## config.mk

```make
export PLATFORM = asap7
export DESIGN_NAME = alu_result_sel_pipe
export DESIGN_NICKNAME = d
export VERILOG_FILES = /design/src/rtl/alu_result_sel_pipe.sv
export SDC_FILE = /design/constraint.sdc
export NUM_CORES = 1
export LEC_CHECK = 0
export ABC_AREA = 1
export BUFFER_PORTS_ARGS = -buffer_cell BUFx3_ASAP7_75t_R
export CAP_MARGIN = 20
export CORE_MARGIN = 1
export CORE_UTILIZATION = 45
export CORNER = BC
export DETAILED_ROUTE_END_ITERATION = 12
export GPL_TIMING_DRIVEN = 1
export PLACE_DENSITY = 0.71
export SYNTH_ARGS = -nofsm -noshare
export SYNTH_HDL_FRONTEND = slang
export SYNTH_SLANG_ARGS = --single-unit
```

## constraint.sdc

```tcl
# times in ps, capacitances in fF
create_clock -name clk -period 240 [get_ports clk]
set_input_delay 24 -clock clk [delete_from_list [all_inputs] [get_ports clk]]
set_output_delay 24 -clock clk [all_outputs]
set_load 0.5 [all_outputs]
```

## src/rtl/alu_result_sel_pipe.sv

```systemverilog
`default_nettype none
// ============================================================================
//  Module   : alu_result_sel_pipe
//  Purpose  : Registered result/flag selector for the ZMC ALU. Routes the
//             result and {z,s,c,ovr} flags of one of NUM_UNITS execution
//             units to the ZMC. Single-cycle units complete one clock after
//             issue; multi-cycle units (MC_MASK) are tracked by an IDLE/WAIT
//             FSM that waits for the unit's done strobe or times out.
//  Ports    : clk, rst_n (async, active low)
//             unit_data_in  [NUM_UNITS*DATA_WL] lane i = [i*DATA_WL +: DATA_WL]
//             unit_flags_in [NUM_UNITS*4]       lane i = {z,s,c,ovr}
//             unit_valid_in [NUM_UNITS]         done strobes (MC lanes only)
//             active_vec    [NUM_UNITS]         one-hot unit select
//             issue_in                          new operation this cycle
//             c_out, z/s/c/ovr_flag_out         registered result and flags
//             valid_out                         1-cycle completion pulse
//             busy_out                          high while waiting on MC unit
//             timeout_out                       1-cycle timed-out completion
//             err_out (ALU_SEL_ERR_EN only)     illegal select or timeout
//  Config   : define ALU_SEL_ERR_EN to add err_out.
//  Revision : 1.0  initial release
// ============================================================================
module alu_result_sel_pipe #(
  parameter int                   DATA_WL   = 16,
  parameter int                   NUM_UNITS = 4,
  parameter logic [NUM_UNITS-1:0] MC_MASK   = 4'b1000,
  parameter int                   TIMEOUT   = 32
) (
  input  logic                         clk,
  input  logic                         rst_n,
  input  logic [NUM_UNITS*DATA_WL-1:0] unit_data_in,
  input  logic [NUM_UNITS*4-1:0]       unit_flags_in,
  input  logic [NUM_UNITS-1:0]         unit_valid_in,
  input  logic [NUM_UNITS-1:0]         active_vec,
  input  logic                         issue_in,
  output logic [DATA_WL-1:0]           c_out,
  output logic                         z_flag_out,
  output logic                         s_flag_out,
  output logic                         c_flag_out,
  output logic                         ovr_flag_out,
  output logic                         valid_out,
  output logic                         busy_out,
  output logic                         timeout_out
`ifdef ALU_SEL_ERR_EN
  ,output logic                        err_out
`endif
);

  localparam int                 CNT_W    = (TIMEOUT > 1) ? $clog2(TIMEOUT) : 1;
  localparam logic [CNT_W-1:0]   CNT_LAST = CNT_W'(TIMEOUT - 1);

  typedef enum logic [0:0] {
    ST_IDLE = 1'b0,
    ST_WAIT = 1'b1
  } state_t;

  state_t               state, next_state;
  logic [NUM_UNITS-1:0] sel_q;
  logic [CNT_W-1:0]     wait_cnt;

  logic [DATA_WL-1:0]   lane_data  [NUM_UNITS];
  logic [3:0]           lane_flags [NUM_UNITS];

  logic [NUM_UNITS-1:0] mux_sel;
  logic [DATA_WL-1:0]   sel_data;
  logic [3:0]           sel_flags;
  logic                 sel_valid;
  logic                 is_onehot;
  logic                 is_mc;
  logic                 complete;
  logic                 load_zero;
  logic                 timed_out;
  logic                 enter_wait;

  generate
    for (genvar g = 0; g < NUM_UNITS; g++) begin : g_lane
      assign lane_data[g]  = unit_data_in[g*DATA_WL +: DATA_WL];
      assign lane_flags[g] = unit_flags_in[g*4 +: 4];
    end
  endgenerate

  // In WAIT only the latched select matters; new issues are ignored.
  assign mux_sel   = (state == ST_WAIT) ? sel_q : active_vec;
  assign is_onehot = (active_vec != '0) &&
                     ((active_vec & (active_vec - NUM_UNITS'(1))) == '0);
  assign is_mc     = |(active_vec & MC_MASK);
  assign sel_valid = |(unit_valid_in & sel_q);

  // mux_sel is one-hot whenever the muxed value is used, so OR-reduction works.
  always_comb begin
    sel_data  = '0;
    sel_flags = '0;
    for (int i = 0; i < NUM_UNITS; i++) begin
      if (mux_sel[i]) begin
        sel_data  = sel_data  | lane_data[i];
        sel_flags = sel_flags | lane_flags[i];
      end
    end
  end

  always_comb begin
    next_state = state;
    complete   = 1'b0;
    load_zero  = 1'b0;
    timed_out  = 1'b0;
    enter_wait = 1'b0;
    case (state)
      ST_IDLE: begin
        if (issue_in) begin
          if (!is_onehot) begin
            complete  = 1'b1;
            load_zero = 1'b1;
          end else if (is_mc) begin
            enter_wait = 1'b1;
            next_state = ST_WAIT;
          end else begin
            complete = 1'b1;
          end
        end
      end
      ST_WAIT: begin
        // A done strobe on the final cycle still wins over the timeout.
        if (sel_valid) begin
          complete   = 1'b1;
          next_state = ST_IDLE;
        end else if (wait_cnt == CNT_LAST) begin
          complete   = 1'b1;
          load_zero  = 1'b1;
          timed_out  = 1'b1;
          next_state = ST_IDLE;
        end
      end
      default: next_state = ST_IDLE;
    endcase
  end

  always_ff @(posedge clk or negedge rst_n) begin
    if (!rst_n) begin
      state        <= ST_IDLE;
      sel_q        <= '0;
      wait_cnt     <= '0;
      c_out        <= '0;
      z_flag_out   <= 1'b0;
      s_flag_out   <= 1'b0;
      c_flag_out   <= 1'b0;
      ovr_flag_out <= 1'b0;
      valid_out    <= 1'b0;
      timeout_out  <= 1'b0;
    end else begin
      state       <= next_state;
      valid_out   <= complete;
      timeout_out <= timed_out;
      if (enter_wait) begin
        sel_q    <= active_vec;
        wait_cnt <= '0;
      end else if (state == ST_WAIT && next_state == ST_WAIT) begin
        wait_cnt <= wait_cnt + CNT_W'(1);
      end
      if (complete) begin
        c_out        <= load_zero ? '0   : sel_data;
        z_flag_out   <= load_zero ? 1'b0 : sel_flags[3];
        s_flag_out   <= load_zero ? 1'b0 : sel_flags[2];
        c_flag_out   <= load_zero ? 1'b0 : sel_flags[1];
        ovr_flag_out <= load_zero ? 1'b0 : sel_flags[0];
      end
    end
  end

  assign busy_out = (state == ST_WAIT);

`ifdef ALU_SEL_ERR_EN
  // Every zero-forced completion is either an illegal select or a timeout.
  always_ff @(posedge clk or negedge rst_n) begin
    if (!rst_n) begin
      err_out <= 1'b0;
    end else begin
      err_out <= complete & load_zero;
    end
  end
`endif

endmodule
`default_nettype wire

```

==> results, run 1 <==
- At the end of the flow, the number of nets in the layout was 660.
- In this run, synthesis produced a sequential element count of 32.
- A synthesized cell averages about 0.11 sq um.
- For this run, design rule violations remaining after detail routing come to 0.
- The library cells used most frequently in the layout, excluding fill and tap cells, are BUFx3_ASAP7_75t_R (125), INVx1_ASAP7_75t_R (117), AOI21x1_ASAP7_75t_R (84), NAND2x1_ASAP7_75t_R (61), NOR2x1_ASAP7_75t_R (50).
- The post-route M2 wirelength is 382 um.
- The count of final hold-check violations is 4.
- The peak ir drop on the vdd network is ~0.0035 V.
- From left edge to right edge, the die measures 12.17 um.
- The repair_antennas step left the layout with diodes totalling 0.
- The number of sinks on the clock net is 32.
- Row generation in the floorplan step produced 37 rows.
- Clock tree synthesis selected as its root buffer the cell BUFx2_ASAP7_75t_R.
- Global routing finished with a remaining overflow of 0.
- Synthesis instantiated 21 different standard cells from the library.
- Across every metal layer, demand over resource in global routing totals 9.087%.
- The area of all placed cells without fillers is about 60 sq um.
- The total standard cell area after synthesis is 46.53 sq um.
- After detailed routing, the M4 layer carries 108 um of wire.
- The final critical-path required period is ~220 ps.
- The post-cts repair resize count is 0.
- The routed design uses between 500 and 600 um of M3 wire.
- The cell occurring most often along the worst timing path is OAI21x1_ASAP7_75t_R.
- The clock tree synthesis step divided the H-tree into 2 levels.
- Of all nets on the critical path, the largest fanout is 21.
- The core region area is roughly 100 sq um.
- The later pin in the worst-skew pair is clocked with a latency of 38 ps.
- Setup repair after global routing left no endpoint under its margin.
- The boundary pin count is 114.
- The detailed-router iteration count before antenna repair is 2.
- The die outline area is between 100 and 150 sq um.
- The die is 12.17 um tall.
- The number of DRC markers after the initial detailed-route iteration is 103.
- The HPWL reported at the end of detailed placement is 864.7 um.
- Of the available clock period, the critical path in the final layout requires 90.42%.
- Broken down by cell family, the worst path's largest delay share belongs to flip-flops.
- The effective utilization at floorplan is 46.12%.
- The clock tree from TritonCTS is built.
- Across the run, the number of max-cap violations was 0.
- The critical path in this run is classified as flop to flop.
- STA puts the critical path data arrival time at 241 ps.
- The quantity of hold-fixing buffers added after cts is 1.
- Global routing consumed, on the M3 layer, 18.07% of the routing resources.
- The post-CTS repair timing setup buffer count is 0.
- Counting the fill cells in the layout gives slightly above 600.
- The timing-limited maximum frequency is 4608 MHz.
- The final number of setup-violating endpoints is 0.
- The total count of max-transition violations in the final report is 0.
- The global routing M2 resource utilization is 19.53%.
- The normalized max-slew margin is 71.76%.
- The pin count of the biggest net entering global routing is 33.
- In this design, the stage delay of the slowest critical-path cell is 65 ps.
- The global-route wire length before repair is 1763 um.
- Among all stages on the critical path, the largest delay is contributed by DFFASRHQNx1_ASAP7_75t_R.
- The setup skew after layout is around 3.5 ps.
- The routed layout has 3,779 vias.
- On the final layout, the worst hold slack is -0.2650 ps.
- Clock-pin slew was measured on the worst setup and hold paths at 25 ps.
- The worst setup path is captured at a flop.
- The number of cells produced by synthesis is 429.
- For this run, the number of Yosys warnings is 1.
- The worst-case clock buffer depth is 2.
- The placer congestion estimate is 0.5342.
- The flow ran to the end, but the final reports show violations.
- From synthesis to final layout, the design area changed by 28.89%.
- The number of global-route vias before repair is 3,829.
- The via density per instance is roughly 5.9.
- In this run the static leakage power is 30.18 nW.
- The share of cells above drive strength 1 is 25.26%.
- The global routing M4 resource utilization is 3.582%.
- After detailed placement, the total cell area comes to 59.11 sq um.
- The critical path required time is roughly 260 ps.
- The remaining number of nets flagged by the antenna check after routing is 0.
- The buffer and inverter count on the worst path is 2.
- The path type of the worst min-delay path is input pin to asynchronous set/reset pin.
- Walking the worst path, the cells encountered are INVx4 > OAI21x1 > NOR2x1 > NAND3x2 > BUFx3 > NAND3x1 > OAI21x1.
- The power density relative to cell area is 11,740 mW/mm^2.
- The final setup TNS is 0 ps.
- At the pin with the least slew margin, the transition time is roughly 90 ps.
- Counting the buffers created by CTS gives 5.
- The total of buffers placed on input and output ports is 113.
- Dividing the detail-routed wire length by the instance count gives around 1.6 um.
- The final reports fail on negative hold slack.
- The sequential area share after synthesis is a little over a quarter.
- The startpoint type of the worst setup path is a flop.
- The library cell used most frequently in the layout, excluding fill and tap cells, is BUFx3_ASAP7_75t_R.
- The busiest layer in global routing is M2.
- The sum of routed wire length over all layers is approximately 1100 um.
-- flip-flops by register name, indices dropped and copies added, names as in the netlist --
register,count
busy_out,1
c_flag_out,1
c_out,16
ovr_flag_out,1
s_flag_out,1
sel_q,4
timeout_out,1
valid_out,1
wait_cnt,5
z_flag_out,1
-- worst register-to-register path, stage by stage (launching register included) --
cell	delay, ps
DFFASRHQNx1_ASAP7_75t_R	65
INVx4_ASAP7_75t_R	15
OAI21x1_ASAP7_75t_R	9
NOR2x1_ASAP7_75t_R	14
NAND3x2_ASAP7_75t_R	23
BUFx3_ASAP7_75t_R	44
NAND3x1_ASAP7_75t_R	22
OAI21x1_ASAP7_75t_R	11
-- logic make-up (layout without fill, tap and decap cells) --
group / count (synthesis) / in the layout / share of synthesized area (%)
and+or+nand+nor: 140 / 140 / 30.18
other: 1 / 32 / 0.09401
DFF: 32 / 32 / 26.07
buffers and inverters: 143 / 253 / 15.51
AOI/OAI and AO/OA: 113 / 113 / 28.14
-- routing by layer --
metal  vias to the layer above  part of all wire [%]
M1                        1527                     -
M2                        1973                    36
M3                         212                    48
M4                          67                    10
M5                           0                   6.1
M6                           0                     0
M7                           -                     0
-- final cells by class --
| class | instances | area, sq um | area share [%] |
|---|---|---|---|
| timing repair buffer | 127 | 11.15 | 18.60 |
| multi-input combinational | 253 | 27.13 | 45.25 |
| inverter | 118 | 5.205 | 8.680 |
| clock inverter | 1 | 0.07290 | 0.1216 |
| sequential | 32 | 12.13 | 20.23 |
| tie | 32 | 1.400 | 2.334 |
| tap | 74 | 2.158 | 3.598 |
| clock buffer | 7 | 0.7144 | 1.191 |
-- synth_stat cells --
library cell	instances	area (sq um)
INVx1_ASAP7_75t_R	117	5.118
OAI21x1_ASAP7_75t_R	23	2.683
INVx4_ASAP7_75t_R	1	0.08748
NOR2x1_ASAP7_75t_R	50	4.374
NAND2x1_ASAP7_75t_R	61	5.336
AOI22x1_ASAP7_75t_R	1	0.1458
NAND3x2_ASAP7_75t_R	1	0.2916
AOI21x1_ASAP7_75t_R	84	9.798
BUFx2_ASAP7_75t_R	20	1.458
AND3x1_ASAP7_75t_R	1	0.08748
DFFASRHQNx1_ASAP7_75t_R	32	12.13
BUFx6f_ASAP7_75t_R	1	0.1458
OA21x2_ASAP7_75t_R	2	0.2041
OR3x1_ASAP7_75t_R	1	0.08748
BUFx3_ASAP7_75t_R	2	0.1750
AND2x2_ASAP7_75t_R	4	0.3499
NAND2x2_ASAP7_75t_R	1	0.1458
AO21x1_ASAP7_75t_R	3	0.2624
BUFx4f_ASAP7_75t_R	2	0.2333
TIEHIx1_ASAP7_75t_R	1	0.04374
NAND3x1_ASAP7_75t_R	21	3.368
-- per-stage QoR --
step	instances	setup slack [ps]	total power, W	util [%]	hold slack [ps]
after floorplan	460	58.26	0.0004567	-	7.097
after global placement	635	34.91	0.0005645	58.59	33.56
after detailed placement	635	30.65	0.0005690	58.59	34.75
after CTS	644	26.45	0.0007064	59.45	3.271
after global routing	644	15.43	0.0007298	59.45	1.851
final	644	22.99	0.0007038	59.45	-0.2650
-- power by group --
| group | internal, W | switching, W |
|---|---|---|
| Combinational | 0.000152 | 0.000186 |
| Clock | 0.0000677 | 0.0000732 |
| Sequential | 0.000205 | 0.0000197 |
| Total | 0.000425 | 0.000279 |
-- worst paths after layout --
kind                                   from           end  slack (ps)  cells past startpoint
min                                   rst_n      sel_q[3]        -0.3                      2
min in group clk           unit_valid_in[0]   timeout_out          18                      5
min reg2reg                        sel_q[3]      sel_q[3]          37                      1
max reg2reg                        busy_out  ovr_flag_out          23                      7
max                                busy_out  ovr_flag_out          23                      7
max in group asynchronous             rst_n  ovr_flag_out         217                      2
Power figures use the tool's default switching activity.
==> run 2: changes to the inputs <==
--- a/config.mk
+++ b/config.mk
@@ -14,6 +14,7 @@
 export DETAILED_ROUTE_END_ITERATION = 12
 export GPL_TIMING_DRIVEN = 1
 export PLACE_DENSITY = 0.71
+export REMOVE_ABC_BUFFERS = 1
 export SYNTH_ARGS = -nofsm -noshare
 export SYNTH_HDL_FRONTEND = slang
 export SYNTH_SLANG_ARGS = --single-unit
==> run 2 against run 1 <==
  * The run now ends clean
  * Via count decreased by 1.8%
  * Flip-flop and latch count unchanged
  * Core utilization up 0.42 points
  * Worst setup slack improved by 1.1 ps
  * Clock power shrank 6%
  * Routed wire length decreased by 1.1%
  * Sequential power hardly changed
  * Maximum frequency grew 0.53%
  * Largest cell class unchanged
  * Highest routed layer unchanged
==> results, run 2 (synthesized netlist as in run 1, its figures left out) <==
- The number of global-route vias before repair is 3,931 (+2.7%).
- The quantity of hold-fixing buffers added after cts came to 1 (unchanged).
- The post-CTS repair timing setup buffer count is 0 (unchanged).
- The leakage dissipation is 30.93 nW (+2.5%).
- The number of nets at the end of the flow is 663 (+0.45%).
- The aggregate global routing overflow is 0 (unchanged).
- The total routing resource utilization after global routing was 9.034% (-0.052 points).
- The cell at the slowest stage of the critical path is DFFASRHQNx1_ASAP7_75t_R.
- The end of the worst register-to-register path is c_out[10].
- The clock tree from TritonCTS is built.
- The number of flip-flops under the largest register name is 16 (unchanged).
- The final hold slack is 1.710 ps (+1.975 ps).
- The die span in y was 12.17 um (unchanged).
- The HPWL reported at the end of detailed placement came to 866.1 um (+0.16%).
- The clock latency reported for the late side of the worst-skew pair was 36 ps (-2 ps).
- The mean routed wirelength per cell is 1.625 um (-1.4%).
- The post-route clock period utilization is 89.94% (-0.48 points).
- The total M3 wirelength after detailed routing is 512 um (+1.2%).
- The count of final hold-check violations was 0 (-4).
- The number of buffers created by CTS is 5 (unchanged).
- The clock tree root driver cell is BUFx2_ASAP7_75t_R.
- The number of placed cells counting well taps is 638 (+0.47%).
- The final-layout fill cell count is 596 (-1.8%).
- The number of max-cap violations is 0 (unchanged).
- The worst register-to-register path begins at busy_out.
- The flow ran to the end, and the final reports show no timing, DRC or antenna violations.
- The largest register by flop count is c_out.
- The path type of the worst min-delay path is input pin to asynchronous set/reset pin.
- The data arrival time at the worst-slack endpoint is 240 ps (-2 ps).
- The die outline area was 148.1 sq um (unchanged).
- The final cell count without fillers is 646 (+0.31%).
- The power density relative to cell area is 11,520 mW/mm^2 (-1.8%).
- The cell occurring most often along the worst timing path is NAND2x1_ASAP7_75t_R.
- Traced cell by cell, the critical path runs through INVx4 > NAND2x1 > BUFx6f > AOI21x1 > NOR2x1 > NAND2x1 > NAND3x1 > OAI21x1.
- The peak ir drop on the vdd network was 0.003310 V (-6.2%).
- The core region area came to 100.9 sq um (unchanged).
- The via density per instance is 5.745 (-2.1%).
- The pin count of the biggest net entering global routing is 33 (unchanged).
- Setup repair after global routing left no endpoint under its margin.
- The global-route wire length before repair is 1760 um (-0.17%).
- The final critical-path required period is 215.9 ps (-1.141 ps).
- The flop-to-flop setup slack is 24 ps (about the same).
- The largest registers in the layout are c_out: 16 flops, wait_cnt: 5 flops, sel_q: 4 flops.
- The most critical setup path has its endpoint at c_out[10].
- The normalized max-slew margin is 70.00% (-1.8 points).
- The remaining number of nets flagged by the antenna check after routing is 0 (unchanged).
- The setup skew after layout is 2.345 ps (-1.145 ps).
- The number of DRC markers after the initial detailed-route iteration is 26 (-75%).
- The final setup TNS came to 0 ps (unchanged).
- The boundary pin count is 114 (unchanged).
- In the layout the commonest cells are BUFx3_ASAP7_75t_R (124), INVx1_ASAP7_75t_R (117), AOI21x1_ASAP7_75t_R (84), NAND2x1_ASAP7_75t_R (61), NOR2x1_ASAP7_75t_R (50).
- The total count of max-transition violations in the final report is 0 (unchanged).
- The endpoint class of the critical path is a flop.
- The timing-limited maximum frequency is 4632 MHz (+0.53%).
- The placer congestion estimate is 0.5296 (-0.86%).
- The sum of routed wire length over all layers is 1050 um (-1.1%).
- The final number of setup-violating endpoints was 0 (unchanged).
- The buffer and inverter count on the worst path came to 2 (unchanged).
- The wire length on M4 is 97 um (-10%).
- The level count of the clock H-tree is 2 (unchanged).
- The maximum fanout along the worst path is 15 (-29%).
- The most common cell after layout, fill and taps aside is BUFx3_ASAP7_75t_R.
- The kind of cell with the highest combined delay along the critical path is flip-flops.
- The number of sinks on the clock net was 32 (unchanged).
- The critical path in this run is classified as flop to flop.
- The number of antenna repair diodes is 0 (unchanged).
- The critical path required time was 264 ps (about the same).
- The horizontal die dimension was 12.17 um (unchanged).
- The overall power came to 0.0006957 W (-1.2%).
- The logic depth of the worst register-to-register path is 8 (+1).
- The number of gates on the worst path with buffers counted is 8 (+1).
- The total of buffers placed on input and output ports came to 113 (unchanged).
- The share of cells above drive strength 1 was 25.52% (+0.26 points).
- The effective utilization at floorplan was 46.12% (unchanged).
- Tracing the worst setup path back leads to its startpoint at busy_out.
- The clock-pin slew reported for the worst setup and hold paths after clock tree synthesis is 22 ps (-3 ps).
- The post-route M2 wirelength is 365 um (-4.5%).
- The number of remaining DRC errors is 0 (unchanged).
- The floorplan row count came to 37 (unchanged).
- The slew of the pin with the lowest slew margin is 95.99 ps (+5.630 ps).
- The worst-case clock buffer depth is 2 (unchanged).
- Routed signal wires occupy layers up through M5.
- The detailed-router iteration count before antenna repair is 2 (unchanged).
- The number of vias in the routed layout came to 3,711 (-1.8%).
- The post-cts repair resize count is 0 (unchanged).
- The highest cell delay on the worst timing path was 67 ps (+2 ps).
- The fraction of the core area covered by cells at the end of the flow is 59.86% (+0.42 points).
- STA classifies the critical path startpoint as a flop.
- From synthesis to final layout, the design area changed by 29.80%.
## run 2: cell types whose count changed in the layout (fill, tap and decap cells not counted), sizes merged
cell / delta
INV: -1
BUF: +3
## run 2: how the worst min path moves through the flow
| stage | start | end |
|---|---|---|
| floorplan | rst_n | busy_out |
| global placement | rst_n | s_flag_out |
| detailed placement | rst_n | c_out[10] |
| CTS | rst_n | c_out[10] |
| global route | rst_n | c_out[10] |
| finish | rst_n | s_flag_out |
## run 2: where the power goes
part | switching [W] | internal (W)
Combinational | 0.000185 | 0.000154
Sequential | 0.0000193 | 0.000205
Clock | 0.0000665 | 0.0000654
Total | 0.000271 | 0.000425
## run 2: final cells by class
cell class	instances	area, sq um	share of cell area (%)
inverters	118	5.205	8.619
tie cells	32	1.400	2.318
well taps	74	2.158	3.573
clock buffers	7	0.7144	1.183
repair buffers	130	11.65	19.29
multi-input cells	253	27.13	44.93
flip-flops and latches	32	12.13	20.09
## run 2: per-stage QoR
stage / cell area (sq um) / worst slack, ps
floorplan: 45.87 / -24.16
detailed placement: 59.60 / 30.57
global placement: 59.60 / 33.26
global route: 60.39 / 15.97
finish: 60.39 / 24.13
CTS: 60.39 / 26.86
## run 2: metal layers
metal | vias up | GRT usage, %
M7 | - | 0
M6 | 0 | 0
M5 | 0 | 3.593
M4 | 70 | 2.887
M3 | 190 | 18.83
M2 | 1919 | 18.85
M1 | 1532 | -
